This run uses the ASAP7 PDK with modified .lib files. The gates' delay, capacitance and power values were changed, so the results differ from those of the original ASAP7. The other PDK files (.lef, .gds, wire RC) are unchanged.

===== src/rtl/tx_rx_defs.sv =====
// Definitions shared by the PLCP transmit framer and the receive path:
// state encoding, field sizes, SIGNAL layout and scrambler constants.
package tx_rx_defs;

  localparam logic [2:0] ST_IDLE    = 3'd0;
  localparam logic [2:0] ST_HEADER  = 3'd1;
  localparam logic [2:0] ST_SIGNAL  = 3'd2;
  localparam logic [2:0] ST_SERVICE = 3'd3;
  localparam logic [2:0] ST_DATA    = 3'd4;
  localparam logic [2:0] ST_GAP     = 3'd5;

  localparam int HEADER_LEN  = 12;
  localparam int SIGNAL_LEN  = 24;
  localparam int SERVICE_LEN = 16;

  localparam int SIG_RATE_MSB = 23;
  localparam int SIG_RATE_LSB = 20;
  localparam int SIG_RSVD     = 19;
  localparam int SIG_LEN_MSB  = 18;
  localparam int SIG_LEN_LSB  = 7;
  localparam int SIG_PARITY   = 6;

  localparam logic [11:0] DEFAULT_HEADER  = 12'hFFF;
  localparam logic [6:0]  DEFAULT_SEED    = 7'b1011101;
  localparam int          DEFAULT_IFS_GAP = 12;

  // x^7 + x^4 + 1 taps on a 7-bit state shifting toward the MSB
  localparam int TAP_HI = 6;
  localparam int TAP_LO = 3;

  function automatic logic even_parity(input logic [16:0] bits);
    return ^bits;
  endfunction

  function automatic logic [23:0] build_signal(input logic [3:0] rate, input logic [11:0] len);
    logic [23:0] sig;
    sig = 24'd0;
    sig[SIG_RATE_MSB:SIG_RATE_LSB] = rate;
    sig[SIG_RSVD] = 1'b0;
    sig[SIG_LEN_MSB:SIG_LEN_LSB] = len;
    sig[SIG_PARITY] = even_parity({rate, 1'b0, len});
    return sig;
  endfunction

endpackage


===== src/rtl/scrambler_lfsr.sv =====
// 7-bit x^7+x^4+1 additive scrambler state; shared by framer and descrambler.
module scrambler_lfsr
  import tx_rx_defs::*;
#(
  parameter logic [6:0] RESET_VALUE = DEFAULT_SEED
) (
  input  logic       clk,
  input  logic       rst,
  input  logic       load,
  input  logic [6:0] seed,
  input  logic       enable,
  output logic       fb
);

  logic [6:0] state_r;

  assign fb = state_r[TAP_HI] ^ state_r[TAP_LO];

  // Load wins over shift so a new frame always starts from the seed
  always_ff @(posedge clk or posedge rst) begin
    if (rst) begin
      state_r <= RESET_VALUE;
    end else if (load) begin
      state_r <= seed;
    end else if (enable) begin
      state_r <= {state_r[5:0], fb};
    end else begin
      state_r <= state_r;
    end
  end

endmodule


===== src/rtl/tx_framer.sv =====
// PLCP transmit framer: preamble, SIGNAL, scrambled SERVICE and payload,
// then a zero inter-frame gap, all on a registered serial output.
module tx_framer
  import tx_rx_defs::*;
#(
  parameter logic [11:0] HEADER  = DEFAULT_HEADER,
  parameter logic [6:0]  SEED    = DEFAULT_SEED,
  parameter int          IFS_GAP = DEFAULT_IFS_GAP
) (
  input  logic        iClk,
  input  logic        iRst,
  input  logic        iStart,
  input  logic [3:0]  iRate,
  input  logic [11:0] iLength,
  input  logic [7:0]  iByte,
  input  logic        iByteValid,
  output logic        oByteReady,
  output logic        oData,
  output logic        oBusy,
  output logic        oDone,
  output logic        oStartErr,
  output logic        oUnderrun
);

  logic [2:0]  state_r;
  logic [15:0] cnt_r;
  logic        data_r, busy_r, done_r, start_err_r, underrun_r, ready_r;
  logic [3:0]  rate_r;
  logic [11:0] len_r;
  logic [7:0]  hold_r, shift_r;
  logic        hold_valid_r;
  logic [11:0] accepted_r;

  logic [2:0]  next_state_s;
  logic [15:0] next_cnt_s;
  logic        next_data_s, accept_s, reject_s, boundary_s, transfer_s;
  logic        next_hold_valid_s, next_ready_s, lfsr_en_s, fb_s;
  logic [11:0] next_accepted_s;
  logic [7:0]  byte_s;
  logic [23:0] signal_s;
  logic [15:0] data_cnt_load_s;

  assign signal_s        = build_signal(rate_r, len_r);
  assign data_cnt_load_s = {1'b0, len_r, 3'b000} - 16'd1;
  assign transfer_s      = iByteValid && ready_r;
  assign lfsr_en_s       = (next_state_s == ST_SERVICE) || (next_state_s == ST_DATA);

  scrambler_lfsr #(.RESET_VALUE(SEED)) u_lfsr (
    .clk    (iClk),
    .rst    (iRst),
    .load   (accept_s),
    .seed   (SEED),
    .enable (lfsr_en_s),
    .fb     (fb_s)
  );

  // Field sequencing: the counter holds the index of the bit placed on oData
  always_comb begin
    next_state_s = state_r;
    next_cnt_s   = cnt_r;
    accept_s     = 1'b0;
    reject_s     = 1'b0;
    case (state_r)
      ST_IDLE: begin
        if (iStart && (iLength != 12'd0)) begin
          accept_s     = 1'b1;
          next_state_s = ST_HEADER;
          next_cnt_s   = 16'(HEADER_LEN - 1);
        end else if (iStart) begin
          reject_s = 1'b1;
        end else begin
          reject_s = 1'b0;
        end
      end
      ST_HEADER, ST_SIGNAL, ST_SERVICE, ST_DATA, ST_GAP: begin
        if (cnt_r != 16'd0) begin
          next_cnt_s = cnt_r - 16'd1;
        end else begin
          case (state_r)
            ST_HEADER: begin
              next_state_s = ST_SIGNAL;
              next_cnt_s   = 16'(SIGNAL_LEN - 1);
            end
            ST_SIGNAL: begin
              next_state_s = ST_SERVICE;
              next_cnt_s   = 16'(SERVICE_LEN - 1);
            end
            ST_SERVICE: begin
              next_state_s = ST_DATA;
              next_cnt_s   = data_cnt_load_s;
            end
            ST_DATA: begin
              next_state_s = ST_GAP;
              next_cnt_s   = 16'(IFS_GAP - 1);
            end
            default: begin
              next_state_s = ST_IDLE;
              next_cnt_s   = 16'd0;
            end
          endcase
        end
      end
      default: begin
        next_state_s = ST_IDLE;
        next_cnt_s   = 16'd0;
      end
    endcase
  end

  // Next serial bit; a byte boundary is the MSB of each payload byte
  always_comb begin
    boundary_s  = 1'b0;
    byte_s      = hold_valid_r ? hold_r : 8'h00;
    next_data_s = 1'b0;
    case (next_state_s)
      ST_HEADER:  next_data_s = HEADER[next_cnt_s[3:0]];
      ST_SIGNAL:  next_data_s = signal_s[next_cnt_s[4:0]];
      ST_SERVICE: next_data_s = fb_s;
      ST_DATA: begin
        if (next_cnt_s[2:0] == 3'd7) begin
          boundary_s  = 1'b1;
          next_data_s = byte_s[7] ^ fb_s;
        end else begin
          next_data_s = shift_r[7] ^ fb_s;
        end
      end
      default: next_data_s = 1'b0;
    endcase
  end

  // Byte-path bookkeeping; a transfer needs an empty holding register
  always_comb begin
    if (accept_s) begin
      next_hold_valid_s = 1'b0;
      next_accepted_s   = 12'd0;
    end else if (transfer_s) begin
      next_hold_valid_s = 1'b1;
      next_accepted_s   = accepted_r + 12'd1;
    end else begin
      next_hold_valid_s = boundary_s ? 1'b0 : hold_valid_r;
      next_accepted_s   = accepted_r;
    end
    next_ready_s = lfsr_en_s && !next_hold_valid_s && (next_accepted_s < len_r);
  end

  // Framer state and registered outputs
  always_ff @(posedge iClk or posedge iRst) begin
    if (iRst) begin
      state_r      <= ST_IDLE;
      cnt_r        <= 16'd0;
      data_r       <= 1'b0;
      busy_r       <= 1'b0;
      done_r       <= 1'b0;
      start_err_r  <= 1'b0;
      underrun_r   <= 1'b0;
      ready_r      <= 1'b0;
      rate_r       <= 4'd0;
      len_r        <= 12'd0;
      hold_r       <= 8'h00;
      hold_valid_r <= 1'b0;
      shift_r      <= 8'h00;
      accepted_r   <= 12'd0;
    end else begin
      state_r      <= next_state_s;
      cnt_r        <= next_cnt_s;
      data_r       <= next_data_s;
      busy_r       <= (next_state_s != ST_IDLE);
      done_r       <= (next_state_s == ST_GAP) && (next_cnt_s == 16'd0);
      start_err_r  <= reject_s;
      ready_r      <= next_ready_s;
      hold_valid_r <= next_hold_valid_s;
      accepted_r   <= next_accepted_s;
      if (accept_s) begin
        rate_r     <= iRate;
        len_r      <= iLength;
        underrun_r <= 1'b0;
      end else begin
        rate_r     <= rate_r;
        len_r      <= len_r;
        underrun_r <= underrun_r | (boundary_s && !hold_valid_r);
      end
      hold_r <= transfer_s ? iByte : hold_r;
      if (boundary_s) begin
        shift_r <= {byte_s[6:0], 1'b0};
      end else if (next_state_s == ST_DATA) begin
        shift_r <= {shift_r[6:0], 1'b0};
      end else begin
        shift_r <= shift_r;
      end
    end
  end

  assign oData      = data_r;
  assign oBusy      = busy_r;
  assign oDone      = done_r;
  assign oStartErr  = start_err_r;
  assign oUnderrun  = underrun_r;
  assign oByteReady = ready_r;

endmodule

===== config.mk =====
export PLATFORM = asap7
export DESIGN_NAME = tx_framer
export DESIGN_NICKNAME = d
export VERILOG_FILES = /design/src/rtl/tx_rx_defs.sv /design/src/rtl/scrambler_lfsr.sv /design/src/rtl/tx_framer.sv
export SDC_FILE = /design/constraint.sdc
export NUM_CORES = 1
export LEC_CHECK = 0
export ABC_AREA = 1
export BUFFER_PORTS_ARGS = -buffer_cell BUFx2_ASAP7_75t_R
export CAP_MARGIN = 10
export CORE_ASPECT_RATIO = 1.2
export CORE_UTILIZATION = 42
export CORNER = WC
export CTS_CLUSTER_SIZE = 8
export DETAILED_ROUTE_END_ITERATION = 7
export PLACE_DENSITY = 0.63
export REMOVE_ABC_BUFFERS = 1
export SYNTH_ARGS = -nofsm -noshare
export SYNTH_HDL_FRONTEND = slang
export SYNTH_HIERARCHICAL = 1
export SYNTH_MINIMUM_KEEP_SIZE = 0
export SYNTH_SLANG_ARGS = --single-unit
export WC_NLDM_LIB_FILES = /design/modified/asap7sc7p5t_AO_RVT_SS_nldm_211120.lib /design/modified/asap7sc7p5t_INVBUF_RVT_SS_nldm_220122.lib /design/modified/asap7sc7p5t_OA_RVT_SS_nldm_211120.lib /design/modified/asap7sc7p5t_SIMPLE_RVT_SS_nldm_211120.lib /design/modified/asap7sc7p5t_SEQ_RVT_SS_nldm_220123.lib

===== constraint.sdc =====
# times in ps, capacitances in fF
create_clock -name iClk -period 940 [get_ports iClk]
set_input_delay 188 -clock iClk [delete_from_list [all_inputs] [get_ports iClk]]
set_output_delay 188 -clock iClk [all_outputs]
set_load 2 [all_outputs]

===== asap7_excerpts/config.mk =====
# Excerpt of asap7/config.mk
# A value set with ?= is a default, which the design's own settings replace.
export DONT_USE_CELLS          = *x1p*_ASAP7* *xp*_ASAP7*
export DONT_USE_CELLS          += SDF* ICG*
export MIN_ROUTING_LAYER       ?= M2
export MIN_CLK_ROUTING_LAYER   ?= M4
export MAX_ROUTING_LAYER       ?= M7

===== asap7_excerpts/tech.lef =====
# Excerpt of asap7/lef/asap7_tech_1x_201209.lef
LAYER M2
  TYPE ROUTING ;
  DIRECTION HORIZONTAL ;
  WIDTH 0.018 ;
  PITCH 0.045 0.036 ;
END M2
LAYER M3
  TYPE ROUTING ;
  DIRECTION VERTICAL ;
  PITCH 0.036 ;
  WIDTH 0.018 ;
END M3
LAYER M4
  TYPE ROUTING ;
  DIRECTION HORIZONTAL ;
  PITCH 0.048 ;
  WIDTH 0.024 ;
END M4
LAYER M5
  TYPE ROUTING ;
  DIRECTION VERTICAL ;
  PITCH 0.048 ;
  WIDTH 0.024 ;
END M5
LAYER M6
  TYPE ROUTING ;
  DIRECTION HORIZONTAL ;
  PITCH 0.064 ;
  WIDTH 0.032 ;
END M6
LAYER M7
  TYPE ROUTING ;
  DIRECTION VERTICAL ;
  PITCH 0.064 ;
  WIDTH 0.032 ;
  TYPE ROUTING ;
  DIRECTION VERTICAL ;
END M7
# Excerpt of asap7/lef/asap7sc7p5t_28_R_1x_220121a.lef
SITE asap7sc7p5t
  CLASS CORE ;
  SIZE 0.054 BY 0.270 ;
END asap7sc7p5t

===== asap7_excerpts/setRC.tcl =====
# Excerpt of asap7/setRC.tcl
# Resistance in kohm and capacitance in fF, per um of wire. Final timing uses extracted values instead.
set_layer_rc -layer M2 -resistance 4.62311E-02 -capacitance 1.84542E-01
set_layer_rc -layer M3 -resistance 3.63251E-02 -capacitance 1.53955E-01
set_layer_rc -layer M4 -resistance 2.03083E-02 -capacitance 1.89434E-01
set_layer_rc -layer M5 -resistance 1.93005E-02 -capacitance 1.71593E-01
set_layer_rc -layer M6 -resistance 1.18619E-02 -capacitance 1.76146E-01
set_layer_rc -layer M7 -resistance 1.25311E-02 -capacitance 1.47030E-01
set_wire_rc -signal -resistance 3.23151E-02 -capacitance 1.73323E-01
set_wire_rc -clock -resistance 5.13971E-02 -capacitance 1.44549E-01

===== asap7_excerpts/modified/cells.lib =====
/* Modified .lib (not the original ASAP7 values) */
/* Excerpt of the modified library that the flow read. It holds, for a selection of cell families,
   the type with the most instances after synthesis of run 1. Some cells of the worst setup path
   after synthesis of run 1 are included. Delay tables are given for some arcs of that path, cut to
   the rows and columns near its slews and loads. Where several tables fit an arc's edges, the
   slowest sets its delay; tables that set no delay on this path are left out. The other tables are
   samples, cut to their first index points. Units and nominal conditions, the same in each file,
   are given once. Other cells, attributes and tables are omitted. */
/* /design/modified/asap7sc7p5t_AO_RVT_SS_nldm_211120.lib (modified) */
library (asap7sc7p5t_AO_RVT_SS_nldm_211120) {
  delay_model : table_lookup;
  capacitive_load_unit (1,ff);
  leakage_power_unit : "1pW";
  time_unit : "1ps";
  voltage_unit : "1V";
  input_threshold_pct_fall : 50;
  input_threshold_pct_rise : 50;
  nom_voltage : 0.63;
  output_threshold_pct_fall : 50;
  output_threshold_pct_rise : 50;
  slew_lower_threshold_pct_fall : 10;
  slew_lower_threshold_pct_rise : 10;
  slew_upper_threshold_pct_fall : 90;
  slew_upper_threshold_pct_rise : 90;
  lu_table_template (delay_template_7x7_x1) {
    variable_1 : input_net_transition;
    variable_2 : total_output_net_capacitance;
  }
  cell (AO21x1_ASAP7_75t_R) {
    area : 0.08748;
    leakage_power () {
      value : 989.253;
    }
    pin (Y) {
      direction : output;
      function : "(A1 * A2) + (B)";
      max_capacitance : 46.08;
    }
    pin (A1) {
      direction : input;
      capacitance : 0.411605;
      rise_capacitance : 0.411605;
      fall_capacitance : 0.405648;
    }
    pin (A2) {
      direction : input;
      capacitance : 0.422602;
      rise_capacitance : 0.422411;
      fall_capacitance : 0.422602;
    }
    pin (B) {
      direction : input;
      capacitance : 0.423313;
      rise_capacitance : 0.420273;
      fall_capacitance : 0.423313;
    }
  }
  cell (AOI21x1_ASAP7_75t_R) {
    area : 0.11664;
    pin (Y) {
      direction : output;
      function : "(!A1 * !B) + (!A2 * !B)";
      max_capacitance : 23.04;
      timing () {
        related_pin : "B";
        timing_sense : negative_unate;
        timing_type : combinational;
        when : "(A1 * !A2)";
        cell_rise (delay_template_7x7_x1) {
          index_1 ("80, 160, 320");
          index_2 ("2.88, 5.76");
          values ( \
            "87.5436, 121.764", \
            "112.601, 158.191", \
            "143.599, 204.362" \
          );
        }
      }
    }
    pin (A1) {
      direction : input;
      capacitance : 0.82356;
      rise_capacitance : 0.816648;
      fall_capacitance : 0.82356;
    }
    pin (A2) {
      direction : input;
      capacitance : 0.708282;
      rise_capacitance : 0.708282;
      fall_capacitance : 0.706482;
    }
    pin (B) {
      direction : input;
      capacitance : 0.85308;
      rise_capacitance : 0.85308;
      fall_capacitance : 0.851392;
    }
  }
}
/* /design/modified/asap7sc7p5t_INVBUF_RVT_SS_nldm_220122.lib (modified) */
library (asap7sc7p5t_INVBUF_RVT_SS_nldm_211120) {
  lu_table_template (delay_template_7x7_x1) {
    variable_1 : input_net_transition;
    variable_2 : total_output_net_capacitance;
  }
  cell (BUFx2_ASAP7_75t_R) {
    area : 0.0729;
    leakage_power () {
      value : 1395.57;
    }
    pin (Y) {
      direction : output;
      function : "A";
      max_capacitance : 92.16;
    }
    pin (A) {
      direction : input;
      capacitance : 0.58754;
      rise_capacitance : 0.58754;
      fall_capacitance : 0.587395;
    }
  }
  cell (BUFx3_ASAP7_75t_R) {
    area : 0.08748;
    pin (Y) {
      direction : output;
      function : "A";
      max_capacitance : 92.16;
      timing () {
        related_pin : "A";
        timing_sense : positive_unate;
        timing_type : combinational;
        cell_rise (delay_template_7x7_x1) {
          index_1 ("20, 40");
          index_2 ("2.88, 5.76, 11.52, 23.04");
          values ( \
            "54.3437, 66.1265, 88.3881, 132.056", \
            "66.2211, 77.9509, 100.197, 143.923" \
          );
        }
      }
    }
    pin (A) {
      direction : input;
      capacitance : 0.68174;
      rise_capacitance : 0.681681;
      fall_capacitance : 0.68174;
    }
  }
  cell (INVx1_ASAP7_75t_R) {
    area : 0.04374;
    leakage_power () {
      value : 318.221;
    }
    pin (Y) {
      direction : output;
      function : "!A";
      max_capacitance : 46.08;
      timing () {
        related_pin : "A";
        timing_sense : negative_unate;
        timing_type : combinational;
        cell_rise (delay_template_7x7_x1) {
          index_1 ("40, 80");
          index_2 ("1.44, 2.88");
          values ( \
            "48.5554, 66.7995", \
            "65.1627, 90.3624" \
          );
        }
      }
    }
    pin (A) {
      direction : input;
      capacitance : 0.497739;
      rise_capacitance : 0.497739;
      fall_capacitance : 0.497176;
    }
  }
}
/* /design/modified/asap7sc7p5t_OA_RVT_SS_nldm_211120.lib (modified) */
library (asap7sc7p5t_OA_RVT_SS_nldm_211120) {
  lu_table_template (delay_template_7x7_x1) {
    variable_1 : input_net_transition;
    variable_2 : total_output_net_capacitance;
  }
  cell (OAI21x1_ASAP7_75t_R) {
    area : 0.11664;
    leakage_power () {
      value : 973.697;
    }
    pin (Y) {
      direction : output;
      function : "(!A1 * !A2) + (!B)";
      max_capacitance : 46.08;
      timing () {
        related_pin : "A1";
        timing_sense : negative_unate;
        timing_type : combinational;
        cell_rise (delay_template_7x7_x1) {
          index_1 ("40, 80");
          index_2 ("0.72, 1.44, 2.88, 5.76");
          values ( \
            "42.067, 51.4259, 66.9602, 98.1168", \
            "53.8368, 65.9541, 86.936, 120.663" \
          );
        }
      }
    }
    pin (A1) {
      direction : input;
      capacitance : 1.17219;
      rise_capacitance : 1.17219;
      fall_capacitance : 1.16107;
    }
    pin (A2) {
      direction : input;
      capacitance : 0.996778;
      rise_capacitance : 0.996778;
      fall_capacitance : 0.994649;
    }
    pin (B) {
      direction : input;
      capacitance : 1.33102;
      rise_capacitance : 1.32997;
      fall_capacitance : 1.33102;
    }
  }
}
/* /design/modified/asap7sc7p5t_SIMPLE_RVT_SS_nldm_211120.lib (modified) */
library (asap7sc7p5t_SIMPLE_RVT_SS_nldm_211120) {
  lu_table_template (delay_template_7x7_x1) {
    variable_1 : input_net_transition;
    variable_2 : total_output_net_capacitance;
  }
  power_lut_template (power_template_7x7_x1) {
    variable_1 : input_transition_time;
    variable_2 : total_output_net_capacitance;
  }
  cell (AND2x2_ASAP7_75t_R) {
    area : 0.08748;
    leakage_power () {
      value : 1174.4;
    }
    pin (Y) {
      direction : output;
      function : "(A * B)";
      max_capacitance : 92.16;
    }
    pin (A) {
      direction : input;
      capacitance : 0.366947;
      rise_capacitance : 0.366947;
      fall_capacitance : 0.358466;
    }
    pin (B) {
      direction : input;
      capacitance : 0.402118;
      rise_capacitance : 0.401708;
      fall_capacitance : 0.402118;
    }
  }
  cell (AND3x1_ASAP7_75t_R) {
    area : 0.08748;
    pin (Y) {
      direction : output;
      function : "(A * B * C)";
      max_capacitance : 46.08;
      timing () {
        related_pin : "B";
        timing_sense : positive_unate;
        timing_type : combinational;
        cell_rise (delay_template_7x7_x1) {
          index_1 ("80, 160, 320");
          index_2 ("0.72, 1.44");
          values ( \
            "61.1595, 68.6496", \
            "75.1847, 82.9447", \
            "95.6942, 104.149" \
          );
        }
      }
    }
    pin (A) {
      direction : input;
      capacitance : 0.449908;
      rise_capacitance : 0.448578;
      fall_capacitance : 0.449908;
    }
    pin (B) {
      direction : input;
      capacitance : 0.419129;
      rise_capacitance : 0.419129;
      fall_capacitance : 0.411627;
    }
    pin (C) {
      direction : input;
      capacitance : 0.418481;
      rise_capacitance : 0.418481;
      fall_capacitance : 0.409529;
    }
  }
  cell (MAJx2_ASAP7_75t_R) {
    area : 0.13122;
    leakage_power () {
      value : 968.634;
    }
    pin (Y) {
      direction : output;
      function : "(A * B) + (A * C) + (B * C)";
      max_capacitance : 92.16;
      timing () {
        related_pin : "A";
        timing_sense : positive_unate;
        timing_type : combinational;
        cell_rise (delay_template_7x7_x1) {
          index_1 ("5, 10, 20");
          index_2 ("1.44, 2.88, 5.76");
          values ( \
            "41.5401, 49.2553, 62.6159", \
            "43.5384, 51.2321, 64.6089", \
            "47.7266, 55.4034, 68.7548" \
          );
        }
      }
    }
    pin (A) {
      direction : input;
      capacitance : 0.533645;
      rise_capacitance : 0.53337;
      fall_capacitance : 0.533645;
    }
    pin (B) {
      direction : input;
      capacitance : 1.00438;
      rise_capacitance : 0.996317;
      fall_capacitance : 1.00438;
    }
    pin (C) {
      direction : input;
      capacitance : 0.847316;
      rise_capacitance : 0.847316;
      fall_capacitance : 0.845677;
    }
  }
  cell (NAND2x1_ASAP7_75t_R) {
    area : 0.08748;
    leakage_power () {
      value : 509.95;
    }
    pin (Y) {
      direction : output;
      function : "(!A) + (!B)";
      max_capacitance : 46.08;
      timing () {
        related_pin : "B";
        timing_sense : negative_unate;
        timing_type : combinational;
        cell_fall (delay_template_7x7_x1) {
          index_1 ("40, 80, 160");
          index_2 ("0.72, 1.44");
          values ( \
            "27.1382, 34.897", \
            "34.7389, 45.3821", \
            "43.6943, 58.569" \
          );
        }
      }
      internal_power () {
        related_pin : "B";
        rise_power (power_template_7x7_x1) {
          index_1 ("5, 10, 20");
          index_2 ("0.72, 1.44");
          values ( \
            "0.105287, 0.10858", \
            "0.100963, 0.105087", \
            "0.0976052, 0.0998294" \
          );
        }
      }
    }
    pin (A) {
      direction : input;
      capacitance : 0.767666;
      rise_capacitance : 0.767666;
      fall_capacitance : 0.740709;
    }
    pin (B) {
      direction : input;
      capacitance : 0.767289;
      rise_capacitance : 0.767212;
      fall_capacitance : 0.767289;
    }
  }
  cell (NOR2x1_ASAP7_75t_R) {
    area : 0.08748;
    leakage_power () {
      value : 513.961;
    }
    pin (Y) {
      direction : output;
      function : "(!A * !B)";
      max_capacitance : 46.08;
      timing () {
        related_pin : "B";
        timing_sense : negative_unate;
        timing_type : combinational;
        cell_fall (delay_template_7x7_x1) {
          index_1 ("40, 80");
          index_2 ("0.72, 1.44, 2.88");
          values ( \
            "40.9894, 51.3454, 67.5201", \
            "55.5089, 70.0892, 92.2859" \
          );
        }
      }
    }
    pin (A) {
      direction : input;
      capacitance : 0.723958;
      rise_capacitance : 0.703081;
      fall_capacitance : 0.723958;
    }
    pin (B) {
      direction : input;
      capacitance : 0.735854;
      rise_capacitance : 0.735854;
      fall_capacitance : 0.734527;
    }
  }
  cell (OR3x1_ASAP7_75t_R) {
    area : 0.08748;
    leakage_power () {
      value : 733.061;
    }
    pin (Y) {
      direction : output;
      function : "(A) + (B) + (C)";
      max_capacitance : 46.08;
      timing () {
        related_pin : "A";
        timing_sense : positive_unate;
        timing_type : combinational;
        cell_rise (delay_template_7x7_x1) {
          index_1 ("5, 10");
          index_2 ("0.72, 1.44, 2.88");
          values ( \
            "36.5765, 45.8426, 63.5985", \
            "39.8924, 49.2041, 67.0436" \
          );
        }
      }
    }
    pin (A) {
      direction : input;
      capacitance : 0.42836;
      rise_capacitance : 0.42836;
      fall_capacitance : 0.427782;
    }
    pin (B) {
      direction : input;
      capacitance : 0.398504;
      rise_capacitance : 0.393361;
      fall_capacitance : 0.398504;
    }
    pin (C) {
      direction : input;
      capacitance : 0.398911;
      rise_capacitance : 0.391942;
      fall_capacitance : 0.398911;
    }
  }
  cell (TIEHIx1_ASAP7_75t_R) {
    area : 0.04374;
    leakage_power () {
      value : 0.496549;
    }
    pin (H) {
      direction : output;
      function : "1";
    }
  }
  cell (XOR2x2_ASAP7_75t_R) {
    area : 0.16038;
    leakage_power () {
      value : 1711.6;
    }
    pin (Y) {
      direction : output;
      function : "(A * !B) + (!A * B)";
      max_capacitance : 92.16;
      timing () {
        related_pin : "A";
        timing_sense : positive_unate;
        timing_type : combinational;
        when : "!B";
        cell_rise (delay_template_7x7_x1) {
          index_1 ("5, 10");
          index_2 ("1.44, 2.88");
          values ( \
            "51.5106, 61.0315", \
            "53.7819, 63.2825" \
          );
        }
      }
      internal_power () {
        related_pin : "B";
        when : "!A";
        rise_power (power_template_7x7_x1) {
          index_1 ("5, 10, 20");
          index_2 ("1.44, 2.88");
          values ( \
            "0.122099, 0.125834", \
            "0.121349, 0.124933", \
            "0.120336, 0.123777" \
          );
        }
      }
    }
    pin (A) {
      direction : input;
      capacitance : 0.965871;
      rise_capacitance : 0.893198;
      fall_capacitance : 0.965871;
    }
    pin (B) {
      direction : input;
      capacitance : 1.02732;
      rise_capacitance : 1.02732;
      fall_capacitance : 1.01819;
    }
  }
}
/* /design/modified/asap7sc7p5t_SEQ_RVT_SS_nldm_220123.lib (modified) */
library (asap7sc7p5t_SEQ_RVT_SS_nldm_220123) {
  lu_table_template (delay_template_7x7) {
    variable_1 : input_net_transition;
    variable_2 : total_output_net_capacitance;
  }
  power_lut_template (passive_power_template_7x1) {
    variable_1 : input_transition_time;
  }
  cell (DFFASRHQNx1_ASAP7_75t_R) {
    area : 0.37908;
    leakage_power () {
      value : 2522.77;
    }
    pin (QN) {
      direction : output;
      function : "IQN";
      max_capacitance : 46.08;
      timing () {
        related_pin : "CLK";
        timing_sense : non_unate;
        timing_type : rising_edge;
        cell_rise (delay_template_7x7) {
          index_1 ("5, 10");
          index_2 ("0.72, 1.44");
          values ( \
            "92.0015, 101.921", \
            "94.2488, 104.186" \
          );
        }
      }
    }
    pin (CLK) {
      direction : input;
      capacitance : 0.503419;
      rise_capacitance : 0.503419;
      fall_capacitance : 0.502739;
      internal_power () {
        when : "(!D * !RESETN * !SETN * !QN)";
        rise_power (passive_power_template_7x1) {
          index_1 ("5, 10, 20");
          values ( \
            "0.152833, 0.151701, 0.149908" \
          );
        }
      }
    }
    pin (D) {
      direction : input;
      capacitance : 0.612261;
      rise_capacitance : 0.612261;
      fall_capacitance : 0.605164;
    }
    pin (RESETN) {
      direction : input;
      capacitance : 0.816669;
      rise_capacitance : 0.816669;
      fall_capacitance : 0.813237;
    }
    pin (SETN) {
      direction : input;
      capacitance : 1.19064;
      rise_capacitance : 1.19064;
      fall_capacitance : 1.19004;
    }
    ff (IQN,IQNN) {
      clear : "!SETN";
      clocked_on : "CLK";
      next_state : "!D";
      preset : "!RESETN";
    }
  }
}

# results with the modified .lib
### The excerpt's cells in the synthesized netlist of run 1

Cells by type:

| cell | number | area (µm²) |
|---|---|---|
| INVx1 | 89 | 3.893 |
| NAND2x1 | 81 | 7.086 |
| DFFASRHQNx1 | 76 | 28.810 |
| AND2x2 | 57 | 4.986 |
| AND3x1 | 47 | 4.112 |
| AO21x1 | 41 | 3.587 |
| BUFx2 | 38 | 2.770 |
| XOR2x2 | 37 | 5.934 |
| AOI21x1 | 35 | 4.082 |
| NOR2x1 | 34 | 2.974 |
| OAI21x1 | 17 | 1.983 |
| OR3x1 | 11 | 0.962 |
| MAJx2 | 4 | 0.525 |
| BUFx3 | 2 | 0.175 |
| TIEHIx1 | 2 | 0.087 |
| other types (18) | 65 | 7.961 |
| total | 636 | 79.928 |

### Cell delays on the worst setup path before layout of run 1

Ideal clock, no wire load.

| launch | value |
|---|---|
| path type | input to register |
| input arrival | 188.0 ps |

Arc by arc:

| cell | timing arc | edges | input slew (ps) | output load (fF) | cell delay (ps) | output arrival (ps) |
|---|---|---|---|---|---|---|
| NOR2x1 | A -> Y | fall -> rise | 0.0 | 0.97 | 27.7 | 215.7 |
| NAND3x1 | B -> Y | rise -> fall | 41.5 | 2.11 | 41.8 | 257.5 |
| OAI21x1 | A1 -> Y | fall -> rise | 51.1 | 1.49 | 56.0 | 313.5 |
| INVx1 | A -> Y | rise -> fall | 70.5 | 4.02 | 86.4 | 399.9 |
| AOI21x1 | B -> Y | fall -> rise | 98.1 | 3.12 | 96.3 | 496.2 |
| AND3x1 | B -> Y | rise -> rise | 125.3 | 0.68 | 68.7 | 564.9 |
| BUFx3 | A -> Y | rise -> rise | 27.7 | 7.63 | 77.9 | 642.8 |
| NOR2x1 | B -> Y | rise -> fall | 74.3 | 1.35 | 65.6 | 708.5 |
| INVx1 | A -> Y | fall -> rise | 69.2 | 2.27 | 74.0 | 782.5 |
| NOR2x2 | B -> Y | rise -> fall | 90.2 | 5.01 | 91.0 | 873.5 |
| AOI21x1 | A2 -> Y | fall -> rise | 111.2 | 0.77 | 53.9 | 927.5 |
| NAND2x1 | B -> Y | rise -> fall | 68.4 | 0.61 | 31.0 | 958.4 |

| end of the path | value |
|---|---|
| arrival | 958.4 ps |
| data required time | 919.8 ps |
| path slack | -38.6 ps |

# results with the modified .lib
==> flow_metrics.env, run 1 <==
export IMPL_wl_per_cell_um=1.772
export IMPL_first_iter_violations=104
export IMPL_wl_m2_um=586
export IMPL_r2r_slack_ps=29
export IMPL_die_h_um=17.11
export IMPL_syn_area_per_cell_sq_um=0.1257
export IMPL_grt_ovfl_total=0
export IMPL_fin_nets=820
export IMPL_tritoncts="done"
export IMPL_grt_start_max_net_pins=52
export IMPL_yosysWarnings=33
export IMPL_clock_root_buffer="BUFx4"
export IMPL_fin_crit_sh=0.9687
export IMPL_place_congestion=0.5812
export IMPL_critPathCaptureType="flop"
export IMPL_dpl_hpwl_mm=1.290
export IMPL_synth_comb_area_leader="simple AND/OR/NAND/NOR gates"
export IMPL_grt_pass1_vias=5577
export IMPL_relSlewSlack=0.2082
export IMPL_synth_xor_area_frac=0.07826
export IMPL_p_total_mw=0.4061
export IMPL_max_cap_viol_count=0
export IMPL_n_antenna_cell=0
export IMPL_fin_skew_ps=14.12
export IMPL_ios=34
export IMPL_grt_pass1_wl_mm=2.591
export IMPL_grt_setup_unrepaired="yes"
export IMPL_critPathLaunchType="flop"
export IMPL_r2r_cells=14
export IMPL_critPathKind="flop to flop"
export IMPL_r2r_start="cnt_r[0]"
export IMPL_synth_flop_cell="DFFASRHQNx1"
export IMPL_port_buffers=33
export IMPL_ys_ff_latch=76
export IMPL_clk_insertion_delay_late_ps=189
export IMPL_htreeDepth=3
export IMPL_grt_use_total=0.08069
export IMPL_core_area_sq_um=186.0
export IMPL_holdWs_ps=42.64
export IMPL_die_area_sq_um=249.7
export IMPL_tightest_slew_ps=253.4
export IMPL_synthArstFlopShare=1.000
export IMPL_p_leak_nw=578.2
export IMPL_drcViolationCount=0
export IMPL_period_needed_ps=910.5
export IMPL_cp_arrival_ps=1060
export IMPL_vias=5623
export IMPL_synth_fa_ha_area_frac=0.006567
export IMPL_synth_compound_area_frac=0.1684
export IMPL_start_util=0.4296
export IMPL_finalHoldViolations=0
export IMPL_synth_cells=636
export IMPL_clock_sinks=76
export IMPL_cp_max_fo=7
export IMPL_synth_simple_gate_area_frac=0.2937
export IMPL_firstDrtPassIters=4
export IMPL_powerDensity_nw_per_um2=4312
export IMPL_die_w_um=14.59
export IMPL_hold_buffers=0
export IMPL_max_freq_ghz=1.098
export IMPL_clkTransAtPathRegs_ps=75
export IMPL_syn_cell_area_sq_um=79.93
export IMPL_wl_m3_um=898
export IMPL_numCtsBuffers=9
export IMPL_routed_top_layer="M5"
export IMPL_timing_rr_end="u_lfsr/state_r[2]"
export IMPL_peakVddDrop_v=0.001355
export IMPL_clockBufferDepth=2
export IMPL_worst_hold_path_type="input pin to async pin"
export IMPL_drive_above_1_share=0.3287
export IMPL_viasPerCell=6.200
export IMPL_ys_types=33
export IMPL_drt_total_wl_mm=1.607
export IMPL_maxSlewViolCount=0
export IMPL_status="complete, no violations"
export IMPL_cp_required_ps=1090
export IMPL_seq_area_frac_synth=0.3605
export IMPL_fp_row_count=55
export IMPL_setup_violations_final=0
export IMPL_dr_wl_m4_um=77
export IMPL_drtAntennaViolNets=0
export IMPL_area_growth_pct=17.84
[layout by cell type (no fill, tap or decap), drive strengths merged]
cell       count
AND2          61
AND3          48
AND4           3
AO21          41
AO22           3
AO221          1
AO32           2
AOI21         36
AOI22          9
BUF          114
CKINVDC        1
DFFASRHQN     76
INV          100
MAJ            4
NAND2         84
NAND3         10
NOR2          35
OA21          14
OA22           1
OAI21         18
OAI22          1
OR2            2
OR3           11
TIEHI         81
TIELO          2
XNOR2          2
XOR2          37
[metrics by stage]
| stage | setup WS [ps] | std cells | util | TNS, ps | area, sq um |
|---|---|---|---|---|---|
| after detailed placement | -91.69 | 887 | 0.4912 | -947.5 | 91.39 |
| after global routing | -2.690 | 907 | 0.5063 | -2.690 | 94.19 |
| after floorplan | -667.2 | 676 | - | -13517 | 80.48 |
| after CTS | 0.1543 | 904 | 0.5028 | 0 | 93.55 |
| after global placement | -78.43 | 887 | 0.4912 | -858.6 | 91.39 |
| final | 29.45 | 907 | 0.5063 | 0 | 94.19 |
[logic make-up after synthesis]
| kind of cell | Yosys count |
|---|---|
| simple gates | 254 |
| buf+inv | 136 |
| compound gates | 124 |
| flops | 76 |
| xor+xnor | 39 |
| fa+ha+maj | 4 |
| other cells | 3 |
[metal layers]
| layer | global-route usage | vias up |
|---|---|---|
| M1 | - | 2228 |
| M2 | 0.1640 | 3163 |
| M3 | 0.1852 | 194 |
| M4 | 0.01304 | 38 |
| M5 | 0.02673 | 0 |
| M6 | 0 | 0 |
| M7 | 0 | - |
[worst max path at each step]
stage	slack, ps	startpoint	cells past startpoint	end
floorplan	-667	iLength[1]	11	u_lfsr/state_r[2]
global placement	-78	iLength[2]	13	oByteReady
detailed placement	-92	iLength[2]	13	oByteReady
CTS	0.2	state_r[1]	12	oByteReady
global route	-3	state_r[2]	12	oData
finish	29	cnt_r[0]	14	u_lfsr/state_r[2]
[state kept, by name, indices dropped and copies added, names as in the netlist, 3 cells and up]
register / count
cnt_r: 16
len_r: 12
shift_r: 7
accepted_r: 12
rate_r: 4
hold_r: 8
state_r: 3
u_lfsr/state_r: 7
[what timing repair did]
action / 4_1_cts / 5_1_grt
resized for setup: 1 / 14
endpoints found under the setup margin: 3 / 15
endpoints found under the hold margin: 0 / 0
setup buffers: 1 / 1
cloned: 0 / 2
pin swaps: 1 / 8
[final cells by class]
class                           instances  area (sq um)
Clock inverter                          5        0.6269
Inverter                               96         4.461
Tap cell                              110         3.208
Fill cell                            1017         91.85
Timing Repair Buffer                  103         7.917
Tie cell                               83         3.630
Clock buffer                           11         1.443
Multi-Input combinational cell        423         44.09
Sequential cell                        76         28.81
[cell usage after synthesis, types with 3 or more instances]
| master | count | area share |
|---|---|---|
| INVx1 | 89 | 0.049 |
| NAND2x1 | 81 | 0.089 |
| DFFASRHQNx1 | 76 | 0.36 |
| AND2x2 | 57 | 0.062 |
| AND3x1 | 47 | 0.051 |
| AO21x1 | 41 | 0.045 |
| BUFx2 | 38 | 0.035 |
| XOR2x2 | 37 | 0.074 |
| AOI21x1 | 35 | 0.051 |
| NOR2x1 | 34 | 0.037 |
| OAI21x1 | 17 | 0.025 |
| OA21x2 | 14 | 0.018 |
| OR3x1 | 11 | 0.012 |
| NAND3x1 | 10 | 0.020 |
| AOI22x1 | 9 | 0.016 |
| INVx2 | 6 | 0.0044 |
| AND2x4 | 4 | 0.0073 |
| MAJx2 | 4 | 0.0066 |
| AND4x1 | 3 | 0.0038 |
| AO22x1 | 3 | 0.0049 |
| NAND2x2 | 3 | 0.0055 |
[critical path, stage by stage (launching register included)]
cell	delay, ps
DFFASRHQNx1	152
AND2x4	60
AND2x4	37
AND2x2	42
AND2x2	57
OA21x2	70
AND2x2	45
INVx2	31
AND3x1	61
NOR2x1	66
INVx2	52
BUFx3	67
AND2x4	48
AOI21x1	35
NAND2x1	46
[where the power goes]
part	internal, mW	switching, mW	leakage [nW]	total, mW
logic	0.123	0.138	449	0.261
clock network	0.0216	0.0312	22.2	0.0528
registers	0.0692	0.0232	107	0.0926
total	0.213	0.192	578	0.406
No activity file was read; power rests on OpenSTA's default activity.
==> inputs of run 2 (changes only) <==
--- a/config.mk
+++ b/config.mk
@@ -11,6 +11,7 @@
 export CORE_ASPECT_RATIO = 1.2
 export CORE_UTILIZATION = 42
 export CORNER = WC
+export CTS_BUF_LIST = BUFx8_ASAP7_75t_R BUFx16f_ASAP7_75t_R
 export CTS_CLUSTER_SIZE = 8
 export DETAILED_ROUTE_END_ITERATION = 7
 export PLACE_DENSITY = 0.63
# results with the modified .lib
==> run 2 against run 1 <==
  * Combinational power barely moved
  * Fmax fell by 0.36%
  * Global-route usage barely moved
  * Final cell count fell by 0.11%
  * Wire length barely moved
  * Hold slack improved by 43 ps
  * Sequential share of layout area fell by 0.17 points
  * Total power rose by 3.2%
  * Count of clock-buffer cells in the layout did not move
  * Worst setup slack got worse by 3.3 ps
  * Final area rose by 0.56%
==> flow_metrics.env, run 2 (synthesis results as in run 1) <==
export IMPL_relSlewSlack=0.2160
export IMPL_path_cells="INVx2 > BUFx2 > NAND2x1 > AND4x2 > OAI21x1 > BUFx2 > BUFx2 > NOR2x1 > AND4x1 > AND4x1 > AND2x2"
export IMPL_period_needed_ps=913.9
export IMPL_wl_m3_um=898
export IMPL_drtAntennaViolNets=0
export IMPL_grt_setup_unrepaired="yes"
export IMPL_critPathKind="flop to flop"
export IMPL_drcViolationCount=0
export IMPL_max_freq_ghz=1.094
export IMPL_cp_max_fo=6
export IMPL_start_util=0.4296
export IMPL_slowest_delay_ps=152
export IMPL_dr_wl_m4_um=82
export IMPL_crit_buf_inv=4
export IMPL_tightest_slew_ps=250.9
export IMPL_ios=34
export IMPL_die_w_um=14.59
export IMPL_grt_ovfl_total=0
export IMPL_numCtsBuffers=9
export IMPL_core_area_sq_um=186.0
export IMPL_setup_tns_ps=0
export IMPL_wl_per_cell_um=1.775
export IMPL_drt_total_wl_mm=1.608
export IMPL_clock_sinks=76
export IMPL_place_congestion=0.5812
export IMPL_multi_input_area_sq_um=44.02
export IMPL_maxSlewViolCount=0
export IMPL_grt_use_total=0.08061
export IMPL_viasPerCell=6.211
export IMPL_fin_skew_ps=9.703
export IMPL_status="complete, no violations"
export IMPL_htreeDepth=3
export IMPL_layout_common_cells="BUFx2, INVx1, NAND2x1, TIEHIx1, DFFASRHQNx1"
export IMPL_clockBufferDepth=2
export IMPL_crit_family="simple AND/OR/NAND/NOR gates"
export IMPL_fin_crit_sh=0.9722
export IMPL_grt_start_max_net_pins=52
export IMPL_wl_m2_um=586
export IMPL_area_growth_pct=18.50
export IMPL_n_antenna_cell=0
export IMPL_grt_pass1_vias=5576
export IMPL_ff_latch_area_sq_um=28.81
export IMPL_fin_util=0.5091
export IMPL_crit_top_cell="BUFx2"
export IMPL_regMostFlops="cnt_r"
export IMPL_cp_slowest_cell="DFFASRHQNx1"
export IMPL_finalHoldViolations=0
export IMPL_fin_nets=819
export IMPL_p_leak_nw=586.7
export IMPL_mostFrequentLayoutCell="BUFx2"
export IMPL_hold_buffers=0
export IMPL_firstDrtPassIters=4
export IMPL_fillCellCount=1011
export IMPL_clkTransAtPathRegs_ps=47
export IMPL_drive_above_1_share=0.3229
export IMPL_fp_row_count=55
export IMPL_powerDensity_nw_per_um2=4426
export IMPL_cp_arrival_ps=1036
export IMPL_die_area_sq_um=249.7
export IMPL_worst_hold_path_type="input pin to async pin"
export IMPL_clock_root_buffer="BUFx8"
export IMPL_grt_pass1_wl_mm=2.588
export IMPL_setup_violations_final=0
export IMPL_tritoncts="done"
export IMPL_vias=5627
export IMPL_top_regs="cnt_r (16), accepted_r (12), len_r (12)"
export IMPL_port_buffers=33
export IMPL_first_iter_violations=108
export IMPL_largest_reg_flops=16
export IMPL_critPathLaunchType="flop"
export IMPL_die_h_um=17.11
export IMPL_dpl_hpwl_mm=1.290
export IMPL_cp_required_ps=1062
export IMPL_max_cap_viol_count=0
export IMPL_peakVddDrop_v=0.001410
export IMPL_critPathCaptureType="flop"
export IMPL_clk_insertion_delay_late_ps=154
run 2: cell count changes in the layout (fill, tap and decap cells not counted), sizes merged:
cell | previous run | this run
BUF | 114 | 113
run 2: where the power goes:
part	total, mW	internal, mW	switching, mW
registers	0.0924	0.0692	0.0231
logic	0.260	0.122	0.137
clock network	0.0668	0.0344	0.0323
total	0.419	0.226	0.193
run 2: layout make-up:
type	instances	area share
clock buffers	11	0.02340
clock inverters	5	0.006619
inverters	96	0.04680
multi-input cells	423	0.4647
flip-flops and latches	76	0.3042
well taps	110	0.03387
tie cells	83	0.03833
repair buffers	102	0.08205
run 2: stage by stage:
step / worst slack (ps) / hold slack [ps] / cells / power (mW) / cell area [sq um]
final: 26.14 / 85.47 / 906 / 0.4192 / 94.71
after global placement: -78.43 / 115.2 / 887 / 0.3472 / 91.39
after detailed placement: -91.69 / 115.4 / 887 / 0.3507 / 91.39
after global routing: -3.126 / 81.01 / 906 / 0.4389 / 94.71
after floorplan: -667.2 / 110.4 / 676 / 0.2987 / 80.48
after CTS: 1.093 / 81.40 / 903 / 0.4180 / 94.23
run 2: routing by layer:
layer	vias up	global-route usage	part of all wire
M1	2226	-	-
M2	3155	0.1630	0.36
M3	210	0.1859	0.56
M4	36	0.01701	0.051
M5	0	0.02238	0.025
M6	0	0	0
M7	-	0	0
run 2: repair_timing:
action / in CTS / in global routing
hold endpoints to repair: 0 / 0
resized for setup: 0 / 8
setup endpoints to repair: 0 / 15
setup buffers: 0 / 1
run 2: worst register-to-register path: stages (launching register included):
cell	delay [ps]
DFFASRHQNx1	152
INVx2	56
BUFx2	83
NAND2x1	60
AND4x2	94
OAI21x1	45
BUFx2	92
BUFx2	80
NOR2x1	50
AND4x1	74
AND4x1	59
AND2x2	38
run 2: final timing paths:
kind / startpoint / to / slack (ps) / cells past startpoint
max: state_r[2] / oDone / 26 / 11
min reg2reg: shift_r[2] / shift_r[2] / 117 / 1
min: iRst / hold_r[5] / 85 / 2
max in group asynchronous: iRst / cnt_r[13] / 604 / 3
max reg2reg: state_r[2] / oDone / 26 / 11
min in group iClk: iRate[1] / rate_r[1] / 94 / 2
==> inputs of run 3 (changes only) <==
--- a/config.mk
+++ b/config.mk
@@ -14,7 +14,7 @@
 export CTS_BUF_LIST = BUFx8_ASAP7_75t_R BUFx16f_ASAP7_75t_R
 export CTS_CLUSTER_SIZE = 8
 export DETAILED_ROUTE_END_ITERATION = 7
-export PLACE_DENSITY = 0.63
+export PLACE_DENSITY = 0.61
 export REMOVE_ABC_BUFFERS = 1
 export SYNTH_ARGS = -nofsm -noshare
 export SYNTH_HDL_FRONTEND = slang
==> constraint.sdc (replaced) <==
# times in ps, capacitances in fF
create_clock -name iClk -period 1130 [get_ports iClk]
set_input_delay 226 -clock iClk [delete_from_list [all_inputs] [get_ports iClk]]
set_output_delay 226 -clock iClk [all_outputs]
set_load 2 [all_outputs]
# results with the modified .lib
==> run 3 against run 2 <==
  * First-iteration DRC count fell by 34%
  * Hold slack better by 33 ps
  * Total power shrank 21%
  * Die area unchanged
  * Register-to-register slack gained 44 ps
  * Clock skew shrank 0.44 ps
  * Clock power fell by 17%
  * Combinational power decreased by 23%
  * Critical endpoint is now u_lfsr/state_r[0]
  * Largest cell class unchanged
  * Largest power group unchanged
  * Highest routed layer unchanged
==> flow_metrics.env, run 3 (synthesis results as in run 1) <==
export IMPL_max_cap_viol_count=0
export IMPL_fin_util=0.4831
export IMPL_critPathCaptureType="flop"
export IMPL_largest_reg_flops=16
export IMPL_cp_required_ps=1274
export IMPL_relSlewSlack=0.2267
export IMPL_drcViolationCount=0
export IMPL_tritoncts="done"
export IMPL_htreeDepth=3
export IMPL_core_area_sq_um=186.0
export IMPL_fin_nets=759
export IMPL_drt_total_wl_mm=1.520
export IMPL_firstDrtPassIters=2
export IMPL_top_regs="cnt_r (16), accepted_r (12), len_r (12)"
export IMPL_drive_above_1_share=0.2663
export IMPL_numCtsBuffers=9
export IMPL_critPathLaunchType="flop"
export IMPL_port_buffers=33
export IMPL_mostFrequentLayoutCell="INVx1"
export IMPL_cp_max_fo=7
export IMPL_fin_skew_ps=9.261
export IMPL_post_dp_cell_area_sq_um=87.03
export IMPL_hold_buffers=0
export IMPL_clkTransAtPathRegs_ps=46
export IMPL_clockBufferDepth=2
export IMPL_die_area_sq_um=249.7
export IMPL_place_congestion=0.5549
export IMPL_start_util=0.4296
export IMPL_die_h_um=17.11
export IMPL_clock_sinks=76
export IMPL_grt_setup_unrepaired="no"
export IMPL_period_needed_ps=1060
export IMPL_max_freq_ghz=0.9434
export IMPL_vias=5388
export IMPL_grt_pass1_wl_mm=2.485
export IMPL_dpl_hpwl_mm=1.205
export IMPL_cp_arrival_ps=1204
export IMPL_area_growth_pct=12.44
export IMPL_clk_insertion_delay_late_ps=153
export IMPL_maxSlewViolCount=0
export IMPL_status="complete, no violations"
export IMPL_ios=34
export IMPL_n_antenna_cell=0
export IMPL_finalHoldViolations=0
export IMPL_fin_crit_sh=0.9380
export IMPL_fillCellCount=1023
export IMPL_layout_common_cells="INVx1, NAND2x1, TIEHIx1, DFFASRHQNx1, AND2x2"
export IMPL_regMostFlops="cnt_r"
export IMPL_p_leak_nw=506.4
export IMPL_wl_per_cell_um=1.797
export IMPL_grt_pass1_vias=5173
export IMPL_drtAntennaViolNets=0
export IMPL_worst_hold_path_type="flop to flop"
export IMPL_peakVddDrop_v=0.001044
export IMPL_setup_violations_final=0
export IMPL_clock_root_buffer="BUFx8"
export IMPL_powerDensity_nw_per_um2=3701
export IMPL_r2r_slack_ps=70
export IMPL_die_w_um=14.59
export IMPL_post_cts_repair_setup_buffers=0
export IMPL_stdcell_area_sq_um=89.87
export IMPL_first_iter_violations=71
export IMPL_grt_use_total=0.07743
export IMPL_fp_row_count=55
export IMPL_viasPerCell=6.369
export IMPL_critPathKind="flop to flop"
export IMPL_grt_start_max_net_pins=41
export IMPL_tightest_slew_ps=247.5
export IMPL_grt_ovfl_total=0
==> run 3: cell types whose count changed in the layout (fill, tap and decap cells not counted), moves of 2 or more <==
| cell | change |
|---|---|
| BUFx6f | -3 |
| INVx2 | -2 |
| BUFx2 | -51 |
| BUFx3 | -4 |
==> run 3: area by class of cell <==
| cell class | instances | area [sq um] | area share |
|---|---|---|---|
| Multi-Input combinational cell | 421 | 43.71 | 0.4864 |
| Inverter | 96 | 4.418 | 0.04916 |
| Tap cell | 110 | 3.208 | 0.03569 |
| Sequential cell | 76 | 28.81 | 0.3206 |
| Clock buffer | 11 | 2.216 | 0.02466 |
| Tie cell | 83 | 3.630 | 0.04040 |
| Clock inverter | 5 | 0.6124 | 0.006814 |
| Timing Repair Buffer | 44 | 3.266 | 0.03634 |
==> run 3: critical path, stage by stage, from the launching register on <==
cell and delay (ps):
DFFASRHQNx1 135, INVx1 85, AND3x1 95, AND3x1 87, INVx2 79, AOI21x1 77
AND3x1 102, NOR2x1 92, INVx1 90, NOR2x2 109, AOI21x1 60, NAND2x1 36
==> run 3: routing by layer <==
layer	share of wire	vias to the layer above	routed length (um)	GRT usage
M5	0.030	0	46	0.02318
M3	0.53	205	803	0.1642
M7	0	-	0	0
M1	-	2102	-	-
M6	0	0	0	0
M4	0.057	35	86	0.01654
M2	0.38	3046	583	0.1726
==> run 3: report_power, final <==
| group | total [mW] | internal (mW) | switching (mW) |
|---|---|---|---|
| clock | 0.0552 | 0.0286 | 0.0266 |
| combinational | 0.199 | 0.0924 | 0.106 |
| sequential | 0.0789 | 0.0576 | 0.0212 |
| total | 0.333 | 0.179 | 0.153 |
==> run 3: worst paths after layout <==
kind	startpoint	depth (start not counted)	endpoint
max in group asynchronous	iRst	3	oUnderrun
worst min register to register	shift_r[2]	1	shift_r[2]
worst min-delay path	shift_r[2]	1	shift_r[2]
worst max-delay path	state_r[1]	11	u_lfsr/state_r[0]
worst max register to register	state_r[1]	11	u_lfsr/state_r[0]
min in group asynchronous	iRst	2	len_r[1]
==> run 3: repair_timing <==
action                                  in CTS  in global routing
endpoints found under the setup margin       0                  4
resized for setup                            0                  1
endpoints found under the hold margin        0                  0
==> run 3: per-stage QoR <==
| step | TNS (ps) | power, mW | std cells | worst slack [ps] | hold WS, ps |
|---|---|---|---|---|---|
| after floorplan | -8225 | 0.2486 | 676 | -515.2 | 110.4 |
| final | 0 | 0.3326 | 846 | 70.03 | 118.3 |
| after global routing | 0 | 0.3491 | 846 | 15.92 | 123.0 |
| after detailed placement | 0 | 0.2779 | 830 | 27.18 | 116.1 |
| after global placement | 0 | 0.2767 | 830 | 26.92 | 115.3 |
| after CTS | 0 | 0.3341 | 846 | 49.15 | 117.4 |
